[config.mk]
export PLATFORM = ihp-sg13g2
export DESIGN_NAME = mig_cmd_issuer
export DESIGN_NICKNAME = d
export VERILOG_FILES = /design/src/rtl/mig_cmd_issuer.sv
export SDC_FILE = /design/constraint.sdc
export NUM_CORES = 1
export LEC_CHECK = 0
export ABC_AREA = 1
export BUFFER_PORTS_ARGS = -buffer_cell sg13g2_buf_2
export CELL_PAD_IN_SITES_DETAIL_PLACEMENT = 0
export CELL_PAD_IN_SITES_GLOBAL_PLACEMENT = 1
export CORE_MARGIN = 24
export CORE_UTILIZATION = 38
export CTS_CLUSTER_DIAMETER = 120
export CTS_CLUSTER_SIZE = 7
export DETAILED_ROUTE_END_ITERATION = 8
export PLACE_DENSITY = 0.88
export SLEW_MARGIN = 15
export SYNTH_ARGS = -nofsm -noshare
export SYNTH_HDL_FRONTEND = slang
export SYNTH_SLANG_ARGS = --single-unit
[constraint.sdc]
create_clock -name clk -period 1.5 [get_ports clk]
set_input_delay 0.3 -clock clk [delete_from_list [all_inputs] [get_ports clk]]
set_output_delay 0.3 -clock clk [all_outputs]
set_load 0.05 [all_outputs]
[src/rtl/mig_cmd_issuer.sv]
// mig_cmd_issuer: pops packed requests from the CPU->DDR command FIFO and issues them to the MIG native app interface.
//   Optional watchdog enabled with `define MIG_ISSUE_TIMEOUT_EN.
//   Ports:
//     clk, rst_n                 ui_clk and asynchronous active-low reset
//     init_calib_complete        no pop until MIG calibration is done
//     rqempty, rdata, rnext      FIFO read side: empty flag, head entry {we, mask, addr, data}, pop pulse
//     app_addr/cmd/en/rdy        MIG command channel (cmd 000 write, 001 read)
//     app_wdf_data/mask/wren/end/rdy  MIG write-data channel (single BL8 beat)
//     app_rd_data_valid/end      read return, used only to release read credits
//     busy                       transaction in flight or reads outstanding
//     timeout_err                sticky watchdog flag (0 when the watchdog is compiled out)
module mig_cmd_issuer #(
    parameter int AW     = 28,
    parameter int DW     = 128,
    parameter int MW     = DW / 8,
    parameter int MAX_RD = 4,
    parameter int FIFODW = 1 + MW + AW + DW,
    parameter int TO_CYC = 1024
) (
    input  logic              clk,
    input  logic              rst_n,
    input  logic              init_calib_complete,
    input  logic              rqempty,
    input  logic [FIFODW-1:0] rdata,
    output logic              rnext,
    output logic [AW-1:0]     app_addr,
    output logic [2:0]        app_cmd,
    output logic              app_en,
    input  logic              app_rdy,
    output logic [DW-1:0]     app_wdf_data,
    output logic [MW-1:0]     app_wdf_mask,
    output logic              app_wdf_wren,
    output logic              app_wdf_end,
    input  logic              app_wdf_rdy,
    input  logic              app_rd_data_valid,
    input  logic              app_rd_data_end,
    output logic              busy,
    output logic              timeout_err
);
    typedef enum logic [1:0] {IDLE, WR, RD} state_t;
    state_t          state_q, state_d;
    logic            cmd_done_q, cmd_done_d, dat_done_q, dat_done_d;
    logic [3:0]      rd_cnt_q, rd_cnt_d;
    logic [2:0]      cmd_q;
    logic [AW-1:0]   addr_q;
    logic [DW-1:0]   data_q;
    logic [MW-1:0]   mask_q;
    logic            pop, cmd_hs, dat_hs, rd_inc, rd_ret;

    // Writes are never throttled; reads need a free credit.
    assign pop    = state_q == IDLE && init_calib_complete && !rqempty &&
                    (rdata[FIFODW-1] || rd_cnt_q < 4'(MAX_RD));
    assign cmd_hs = app_en && app_rdy;
    assign dat_hs = app_wdf_wren && app_wdf_rdy;
    assign rd_inc = state_q == RD && app_rdy;
    assign rd_ret = app_rd_data_valid && app_rd_data_end;

    always_ff @(posedge clk or negedge rst_n) begin
        if (!rst_n) begin
            state_q    <= IDLE;
            cmd_done_q <= 1'b0;
            dat_done_q <= 1'b0;
            rd_cnt_q   <= 4'd0;
        end else begin
            state_q    <= state_d;
            cmd_done_q <= cmd_done_d;
            dat_done_q <= dat_done_d;
            rd_cnt_q   <= rd_cnt_d;
        end
    end

    always_ff @(posedge clk or negedge rst_n) begin
        if (!rst_n) begin
            cmd_q  <= 3'b000;
            addr_q <= '0;
            data_q <= '0;
            mask_q <= '0;
        end else if (pop) begin
            cmd_q  <= {2'b00, ~rdata[FIFODW-1]};
            mask_q <= rdata[DW+AW+:MW];
            addr_q <= rdata[DW+:AW];
            data_q <= rdata[DW-1:0];
        end
    end

    // Command and data channels of a write complete independently, in either order.
    always_comb begin
        state_d    = state_q;
        cmd_done_d = cmd_done_q;
        dat_done_d = dat_done_q;
        case (state_q)
            IDLE: if (pop) state_d = rdata[FIFODW-1] ? WR : RD;
            WR: begin
                cmd_done_d = cmd_done_q || cmd_hs;
                dat_done_d = dat_done_q || dat_hs;
                if (cmd_done_d && dat_done_d) begin
                    state_d    = IDLE;
                    cmd_done_d = 1'b0;
                    dat_done_d = 1'b0;
                end
            end
            RD: if (cmd_hs) state_d = IDLE;
            default: state_d = IDLE;
        endcase
    end

    always_comb begin
        rnext        = pop;
        app_en       = (state_q == WR && !cmd_done_q) || state_q == RD;
        app_wdf_wren = state_q == WR && !dat_done_q;
    end

    // Issue and return in the same cycle cancel; a return with no credit outstanding is dropped.
    assign rd_cnt_d = (rd_inc && !rd_ret) ? rd_cnt_q + 4'd1 :
                      (rd_ret && !rd_inc && rd_cnt_q != 4'd0) ? rd_cnt_q - 4'd1 : rd_cnt_q;

    assign app_cmd      = cmd_q;
    assign app_addr     = addr_q;
    assign app_wdf_data = data_q;
    assign app_wdf_mask = mask_q;
    assign app_wdf_end  = app_wdf_wren;
    assign busy         = state_q != IDLE || rd_cnt_q != 4'd0;

`ifdef MIG_ISSUE_TIMEOUT_EN
    logic [15:0] wdog_q;
    logic        to_q;
    always_ff @(posedge clk or negedge rst_n) begin
        if (!rst_n) begin
            wdog_q <= '0;
            to_q   <= 1'b0;
        end else begin
            wdog_q <= state_q == IDLE ? 16'd0 : wdog_q + 16'(wdog_q != 16'hFFFF);
            if (state_q != IDLE && wdog_q == 16'(TO_CYC - 1)) to_q <= 1'b1;
        end
    end
    assign timeout_err = to_q;
`else
    assign timeout_err = 1'b0 & (TO_CYC == 0);
`endif
endmodule

==> flow_metrics.tcl, run 1 <==
set metrics [dict create \
    insertion_delay_ns 0.37 \
    worstMarginPinSlew_ns 0.227 \
    dp_slack_ns 0.120 \
    violations "max-fanout violations" \
    p_leak_nw 1190 \
    post-dp-hpwl_um 27300 \
    postSynthCellCount 446 \
    yosysUniqueCellTypes 22 \
    synthMuxAreaShare 0.232 \
    worst_setup_path_start_kind "register" \
    dr.pass1.iters 4 \
    synth_area_um2 13400 \
    power.switching_mw 7.88 \
    drc_errors 0 \
    critPathMostFrequentCell "buf_1" \
    tap_cells 0 \
    hold_path.class "in2reg" \
    drv_fanout 1 \
    yosys_register_bits 181 \
    r2r_cells 10 \
    vias_per_cell 5.39 \
    ctsRootBufferMaster "buf_8" \
    grt_max_degree 17 \
    max_freq_mhz 717 \
    drt-initial-drc-count 295 \
    clock-sinks 181 \
    dieArea_um2 55700 \
    syn_area_per_cell_um2 30.1 \
    period_share 0.929 \
    use_metal3 0.125 \
    grt_pass1_vias 5674 \
    n_antenna_cell 0 \
    internal_power_mw 15.9 \
    grt-ovfl-total 0 \
    dpl.cell_count 856 \
    synth_comb_area_leader "multiplexers" \
    p_sw_frac 0.331 \
    coreArea_um2 34800 \
    period_needed_ns 1.39 \
    worstPathCellList "nor2_2 -> inv_2 -> nor4_2 -> buf_1 -> buf_1 -> buf_1 -> buf_2 -> buf_4 -> buf_4 -> mux2_1" \
    die_h_um 236 \
    pwr_density_cell_nw_per_um2 1310 \
    floorplan.initialDensity 0.386 \
    power_mw 23.8 \
    via_count 4969 \
    routabilityCongestion 0.593 \
    status "complete, but fails checks" \
    power_frac_comb 0.356 \
    multiInputGateArea_um2 3610 \
    yosys.area.top_type "dfrbpq_1" \
    synth.top_cell.area_share 0.660 \
    io_pins 362 \
    setup_tns_ns 0 \
    timing.max_cap.violations 0 \
    fin_cells 922 \
    rsz0062_at_grt "yes" \
    max_stage_delay_ns 0.20 \
    path_max_fanout 8 \
    rows 49 \
    antenna_found_initial 0 \
    fin_ws_ns 0.106 \
    cts_buffers 49 \
    grt_use_metal2 0.184 \
    port_buffers 358 \
    hold_viol 0 \
    cts_hold_buf 0 \
    die_x_um 236 \
    grt_first_pass_wirelength_um 46100 \
    fin_worst_skew_ns 0.00626 \
    worstPathArrival_ns 1.64 \
    synth_compound_area_frac 0.00973 \
    yosys.area_share.simple 0.0231 \
    endpoint_kind "register" \
    slowest_stage "dfrbpq_1" \
    htreeDepth 5 \
    crit_type "reg2reg" \
    ant_nets 0 \
    ys_seq_area_frac 0.660 \
    cts_tree "done" \
    drive_gt1_frac 0.495 \
    hold_depth 2 \
    grt_usage 0.0760 \
    cts.path.max_buffers 3 \
    syn2layout_area_growth_pct 35.8 \
    seq_area_um2 8870 \
    top_usage_layer "Metal2" \
    seq_power_share 0.445 \
    path_clk_slew_ns 0.03 \
    drv_slew 0 \
    drt_wl_total_um 33200 \
    cp_data_required_time_ns 1.75 \
    synth_warnings 1 \
    setup_viol 0 \
    yosys-top-cells-area "dfrbpq_1, mux2_1, buf_16" \
    pwr-share-clk 0.198 \
    fill_cells 1841 \
    vdd_drop_max_mv 15.7 \
    metal4_usage 0.000788 \
    relSlewSlack 0.910 \
    dominantRegCellSynth "dfrbpq_1" \
    synth_xor_xnor_area_share 0.00324 \
    avgRoutedWirePerCell_um 36.0 \
    fin_nets 1094 \
]
-- stage by stage --
step	utilization	instance area [um2]	hold slack [ns]
6_report	0.524	18200	0.121
2_1_floorplan	-	13400	0.288
3_3_place_gp	0.475	16500	0.294
4_1_cts	0.522	18100	0.0933
5_1_grt	0.524	18200	0.0793
3_5_place_dp	0.475	16500	0.293
-- final cells by class --
cell class,instances,share of cell area
clock buffers,49,0.0825
clock inverters,11,0.00328
inverters,17,0.00538
multi-input cells,223,0.198
flip-flops and latches,181,0.487
tie cells,3,0.00119
repair buffers,438,0.223
-- timing repair --
item	in CTS	in global routing
setup buffers	4	2
resized for setup	2	18
pin swaps	1	2
endpoints found under the setup margin	1	97
-- layer usage --
layer | wire length (um) | vias up | share of wire
Metal5 | 14 | - | 0.00042
Metal4 | 277 | 5 | 0.0083
Metal3 | 15000 | 35 | 0.45
Metal2 | 17800 | 2296 | 0.54
Metal1 | - | 2633 | -
-- registers in the layout, summed over array words and instances (netlist names) --
name	flops
dat_done_q	1
app_wdf_mask	16
app_cmd	1
cmd_done_q	1
state_q	2
app_addr	28
rd_cnt_q	4
app_wdf_data	128
-- power by group through the flow --
stage	clock [mW]	combinational [mW]	sequential, mW
6_report	4.72	8.48	10.6
3_5_place_dp	0	8.49	10.6
2_1_floorplan	0	2.24	14.3
5_1_grt	5.00	8.85	10.8
3_3_place_gp	0	8.41	10.6
4_1_cts	4.80	8.50	10.6
-- worst max-delay path: cells and delay by family (launching register included) --
| kind | cells | cell delay (ns) |
|---|---|---|
| buf+inv | 7 | 0.66 |
| simple gates | 2 | 0.26 |
| flops | 1 | 0.20 |
| mux | 1 | 0.16 |
-- cell usage after synthesis (3+ instances only) --
master	instances
nor2_2	3
xnor2_1	3
buf_1	4
buf_16	16
inv_2	3
dfrbpq_1	181
nand2_1	10
buf_8	4
mux2_1	172
inv_1	14
nor2_1	7
o21ai_1	7
nand3_1	6
a21oi_1	3
nand2b_1	4
-- placed cells by master (no fill, tap or decap), types with 2 or more instances in the layout --
master | Yosys | layout
xnor2_1 | 3 | 3
nand2b_1 | 4 | 4
tielo | 1 | 3
dfrbpq_1 | 181 | 180
nand3_1 | 6 | 6
buf_8 | 4 | 41
nand2_2 | 2 | 2
mux2_1 | 172 | 172
inv_2 | 3 | 3
nor2_1 | 7 | 6
buf_16 | 16 | 16
nand2_1 | 10 | 10
a21oi_1 | 3 | 3
o21ai_1 | 7 | 7
a21o_1 | 2 | 2
buf_4 | 0 | 10
nor2_2 | 3 | 4
buf_2 | 0 | 377
inv_1 | 14 | 25
buf_1 | 4 | 43
-- path summary, 6_finish.rpt --
path,start,endpoint,slack [ns]
max in group asynchronous,rst_n,app_addr[3],0.79
min in group asynchronous,rst_n,app_addr[8],0.17
setup / recovery,state_q[1],app_wdf_data[23],0.11
hold / removal,rdata[21],app_wdf_data[21],0.12
hold reg to reg,app_cmd[0],app_cmd[0],0.30
setup reg to reg,state_q[1],app_wdf_data[23],0.11
-- cell families after synthesis --
family | Yosys count
DFF | 181
muxes | 172
buffers and inverters | 41
and+or+nand+nor | 35
AOI/OAI and AO/OA | 13
xor gates and xnor gates | 3
other | 1
Note: power is estimated with default switching activity, not from simulation.
==> run 2, diff against run 1 <==
- ABC_AREA: 1 -> unset
- PLACE_DENSITY: 0.88 -> 0.89
- SLEW_MARGIN: 15 -> 20
==> run 2 against run 1 <==
Effect of this change: the flow still finishes with violations (max-fanout violations); sequential share of layout area rose by 0.083 points; maximum frequency fell by 1.6%; register-to-register slack improved by 0.05 ns; wire length rose by 0.19%; count of clock-buffer cells in the layout did not move; largest cell class unchanged; largest power group unchanged.
==> flow_metrics.tcl, run 2 <==
set metrics [dict create \
    dp_slack_ns 0.0265 \
    max_freq_mhz 706 \
    via_count 4959 \
    vias_per_cell 5.51 \
    fill_cells 1735 \
    yosys_register_bits 181 \
    largest_register_ffs 128 \
    die_x_um 233 \
    io_pins 362 \
    relSlewSlack 0.895 \
    power_mw 23.5 \
    syn_area_per_cell_um2 29.5 \
    worstPathCellList "buf_1 -> nand2b_1 -> nor2_1 -> buf_2" \
    cp-startpoint "state_q[0]" \
    rsz0062_at_grt "no" \
    port_buffers 358 \
    fin_util 0.544 \
    drv_fanout 1 \
    fin_nets 1072 \
    cts_hold_buf 0 \
    cts_buffers 49 \
    synth_warnings 1 \
    period_needed_ns 1.42 \
    ys_seq_area_frac 0.685 \
    r2r-start "rd_cnt_q[3]" \
    violations "max-fanout violations" \
    insertion_delay_ns 0.37 \
    n_antenna_cell 0 \
    floorplan.initialDensity 0.387 \
    path_max_fanout 6 \
    metal4_length_um 235 \
    post-dp-hpwl_um 27300 \
    synth_commonest_cells "dfrbpq_1, mux2_1, buf_4, buf_1, a21oi_1" \
    tap_cells 0 \
    cp_data_required_time_ns 1.20 \
    critical_path_buf_inv_count 2 \
    drt_wl_total_um 33200 \
    min_from "rdata[130]" \
    fin_cells 900 \
    die_h_um 233 \
    yosysUniqueCellTypes 28 \
    ctsRootBufferMaster "buf_8" \
    path_clk_slew_ns 0.03 \
    placed_area_um2 16600 \
    ant_nets 0 \
    cts_tree "done" \
    rows 48 \
    drive_gt1_frac 0.491 \
    grt_pass1_vias 5816 \
    dpl.cell_count 837 \
    grt_first_pass_wirelength_um 47600 \
    hold_path.class "in2reg" \
    coreArea_um2 33400 \
    slowest_stage "dfrbpq_1" \
    fin_hold_ws_ns 0.117 \
    vdd_drop_max_mv 17.9 \
    grt_usage 0.0801 \
    p_leak_nw 1110 \
    fin_area_um2 18200 \
    drv_slew 0 \
    timing.max_cap.violations 0 \
    fin_worst_skew_ns 0.00946 \
    setup_tns_ns 0 \
    wl_metal3_um 17200 \
    worstPathArrival_ns 1.12 \
    final_cell_mix "buf_2, dfrbpq_1, mux2_1" \
    drc_errors 0 \
    worst_setup_path_start_kind "register" \
    dominantRegCellSynth "dfrbpq_1" \
    crit_type "reg2out" \
    dr.pass1.iters 4 \
    wl_metal2_um 15800 \
    cts.path.max_buffers 3 \
    pwr_density_cell_nw_per_um2 1290 \
    yosys.area.top_type "dfrbpq_1" \
    endpoint_kind "primary output" \
    clock-sinks 181 \
    antenna_found_initial 0 \
    postSynthCellCount 439 \
    htreeDepth 5 \
    synth_most_common_cell "dfrbpq_1" \
    final_common_cell "buf_2" \
    crit_family "buffers and inverters" \
    grt_max_degree 17 \
    hold_viol 0 \
    synth_area_um2 12900 \
    dieArea_um2 54100 \
    yosys-top-cells-area "dfrbpq_1, mux2_1, buf_4" \
    avgRoutedWirePerCell_um 36.9 \
    drt-initial-drc-count 231 \
    grt-ovfl-total 0 \
    syn2layout_area_growth_pct 40.6 \
    routabilityCongestion 0.631 \
    max_stage_delay_ns 0.22 \
    synth.top_cell.area_share 0.685 \
    worstMarginPinSlew_ns 0.262 \
    period_share 0.944 \
    status "complete, but fails checks" \
    setup_viol 0 \
    fin_ws_ns 0.0837 \
]
## run 2: power breakdown
part	total [mW]	switching, mW	internal [mW]
logic	8.21	5.41	2.80
registers	10.6	0.830	9.78
clock network	4.70	1.52	3.18
## run 2: area by class of cell
| class | instances | area, um2 | area share |
|---|---|---|---|
| timing repair buffer | 429 | 4080 | 0.224 |
| multi-input combinational | 225 | 3650 | 0.201 |
| clock inverter | 11 | 59.9 | 0.00329 |
| inverter | 2 | 10.9 | 0.000598 |
| clock buffer | 49 | 1500 | 0.0826 |
| tie | 3 | 21.8 | 0.00120 |
| sequential | 181 | 8870 | 0.487 |
## run 2: logic make-up after synthesis
family,count (synthesis),share of synthesized area
DFF,181,0.685
muxes,173,0.242
and+or+nand+nor,38,0.0290
AOI/OAI and AO/OA,13,0.00938
xor gates and xnor gates,1,0.00112
buffers and inverters,32,0.0327
other,1,0.000561
## run 2: worst paths after layout
check	endpoint	slack, ns	depth (start not counted)
hold / removal	app_addr[2]	0.12	2
min in group asynchronous	app_wdf_data[109]	0.34	2
max in group asynchronous	app_wdf_data[9]	0.84	3
setup / recovery	app_wdf_end	0.08	4
hold reg to reg	dat_done_q	0.30	2
setup reg to reg	app_wdf_data[88]	0.16	7
## run 2: repair_timing
item	4_1_cts	5_1_grt
endpoints found under the hold margin	0	0
endpoints found under the setup margin	1	8
resized for setup	3	2
pin swaps	1	3
setup buffers	2	1
## run 2: routing by layer
metal / global-route usage / part of all wire / up-vias
Metal1: - / - / 2603
Metal2: 0.173 / 0.48 / 2327
Metal3: 0.149 / 0.52 / 29
Metal4: 0 / 0.0071 / 0
Metal5: 0 / 0 / -
==> run 3, diff against run 2 <==
- BUFFER_PORTS_ARGS: -buffer_cell sg13g2_buf_2 -> -buffer_cell sg13g2_buf_4
- CORE_UTILIZATION: 38 -> 39
- CTS_CLUSTER_SIZE: 7 -> 5
- PLACE_DENSITY: 0.89 -> 0.91
==> run 3 against run 2 <==
Effect of this change: the flow still finishes with violations (max-fanout violations); sequential cell count stayed put; cell area up 11%; worst hold slack about the same; non-clock buffer count is 7 higher; clock skew is 0.0038 ns lower; critical path type unchanged.
==> flow_metrics.tcl, run 3 (synthesis gave the netlist of run 2 again) <==
set metrics [dict create \
    drt-initial-drc-count 182 \
    setup_tns_ns 0 \
    vias_per_cell 5.42 \
    tap_cells 0 \
    insertion_delay_ns 0.36 \
    critical_path_buf_inv_count 2 \
    floorplan.initialDensity 0.401 \
    placed_area_um2 18500 \
    via_count 4913 \
    grt_usage 0.0841 \
    fin_nets 1079 \
    worst_setup_path_start_kind "register" \
    worstPathArrival_ns 1.09 \
    pwr_density_cell_nw_per_um2 1220 \
    largest_register_ffs 128 \
    cts_buffers 49 \
    drv_slew 0 \
    io_pins 362 \
    max_stage_delay_ns 0.21 \
    hold_viol 0 \
    r2r-start "rd_cnt_q[2]" \
    hold_path.class "in2reg" \
    grt-ovfl-total 0 \
    status "complete, but fails checks" \
    antenna_found_initial 0 \
    use_metal3 0.151 \
    clock-sinks 181 \
    ctsRootBufferMaster "buf_8" \
    ant_nets 0 \
    dieArea_um2 53000 \
    port_buffers 358 \
    htreeDepth 5 \
    cp_data_required_time_ns 1.20 \
    drive_gt1_frac 0.488 \
    wl_metal3_um 17100 \
    cts_tree "done" \
    grt_max_degree 17 \
    cp-startpoint "rd_cnt_q[2]" \
    seq_power_share 0.433 \
    fin_ws_ns 0.110 \
    avgRoutedWirePerCell_um 37.7 \
    critPathMostFrequentCell "buf_8" \
    p_sw_frac 0.318 \
    setup_viol 0 \
    cts.path.max_buffers 3 \
    die_x_um 230 \
    top_usage_layer "Metal2" \
    n_antenna_cell 0 \
    timing.max_cap.violations 0 \
    power.switching_mw 7.87 \
    routabilityCongestion 0.618 \
    final_cell_mix "buf_4, dfrbpq_1, mux2_1" \
    power_frac_comb 0.377 \
    die_h_um 230 \
    grt_use_metal2 0.189 \
    period_share 0.927 \
    min_from "app_wdf_rdy" \
    metal4_usage 0 \
    pwr-share-clk 0.190 \
    crit_type "reg2out" \
    drc_errors 0 \
    drv_fanout 1 \
    period_needed_ns 1.39 \
    metal4_length_um 43 \
    power_mw 24.7 \
    syn2layout_area_growth_pct 56.2 \
    crit_family "simple AND/OR/NAND/NOR gates" \
    rows 47 \
    slowest_stage "dfrbpq_2" \
    p_leak_nw 982 \
    cts_hold_buf 0 \
    post-dp-hpwl_um 28300 \
    fin_worst_skew_ns 0.00568 \
    dp_slack_ns 0.0814 \
    vdd_drop_max_mv 15.8 \
    max_freq_mhz 719 \
    path_clk_slew_ns 0.03 \
    relSlewSlack 0.893 \
    internal_power_mw 16.9 \
    fin_util 0.626 \
    violations "max-fanout violations" \
    path_max_fanout 7 \
    fin_area_um2 20200 \
    endpoint_kind "primary output" \
    drt_wl_total_um 34200 \
    worstPathCellList "nor2_2 -> o21ai_1 -> nor3_2 -> buf_8 -> buf_8" \
    grt_first_pass_wirelength_um 48100 \
    wl_metal2_um 17000 \
    dr.pass1.iters 4 \
    worstMarginPinSlew_ns 0.269 \
    coreArea_um2 32300 \
    final_common_cell "buf_4" \
    grt_pass1_vias 5740 \
]
==> run 3: through the flow <==
stage	instances	hold slack [ns]
floorplan	441	0.271
global placement	839	0.284
detailed placement	841	0.289
CTS	905	0.102
global route	907	0.0935
finish	907	0.117
==> run 3: tightest hold or removal path: stages <==
cell,delay [ns]
buf_4,0.06
a21oi_1,0.06
a21oi_1,0.03
==> run 3: routing by layer <==
metal / part of all wire / up-vias
Metal4: 0.0013 / 0
Metal3: 0.50 / 11
Metal2: 0.50 / 2280
Metal1: - / 2622
Metal5: 0 / -
==> run 3: worst paths after layout <==
check / endpoint / slack, ns / cells after the start
min in group asynchronous: app_wdf_mask[1] / 0.25 / 2
hold / removal: dat_done_q / 0.12 / 3
setup reg to reg: app_wdf_data[103] / 0.13 / 8
setup / recovery: rnext / 0.11 / 5
hold reg to reg: dat_done_q / 0.29 / 2
max in group asynchronous: app_wdf_data[57] / 0.78 / 3
==> run 3: cell type report <==
type / count / area [um2]
clock inverter: 11 / 59.9
inverter: 2 / 10.9
clock buffer: 49 / 1500
multi-input combinational: 225 / 3660
sequential: 181 / 8870
tie: 3 / 21.8
timing repair buffer: 436 / 6100
fill: 1476 / 12100
==> run 3: what timing repair did <==
| action | CTS | global route |
|---|---|---|
| endpoints found under the setup margin | 1 | 80 |
| setup buffers | 4 | 2 |
| endpoints found under the hold margin | 0 | 0 |
| gates resized for setup | 2 | 14 |
| pin swaps | 1 | 3 |
==> run 3: power groups by stage <==
stage | clock (mW) | sequential [mW] | combinational [mW]
CTS | 4.77 | 10.7 | 9.38
detailed placement | 0 | 10.7 | 9.34
global placement | 0 | 10.7 | 9.27
finish | 4.70 | 10.7 | 9.34
floorplan | 0 | 14.2 | 1.82
global route | 4.98 | 10.9 | 9.70
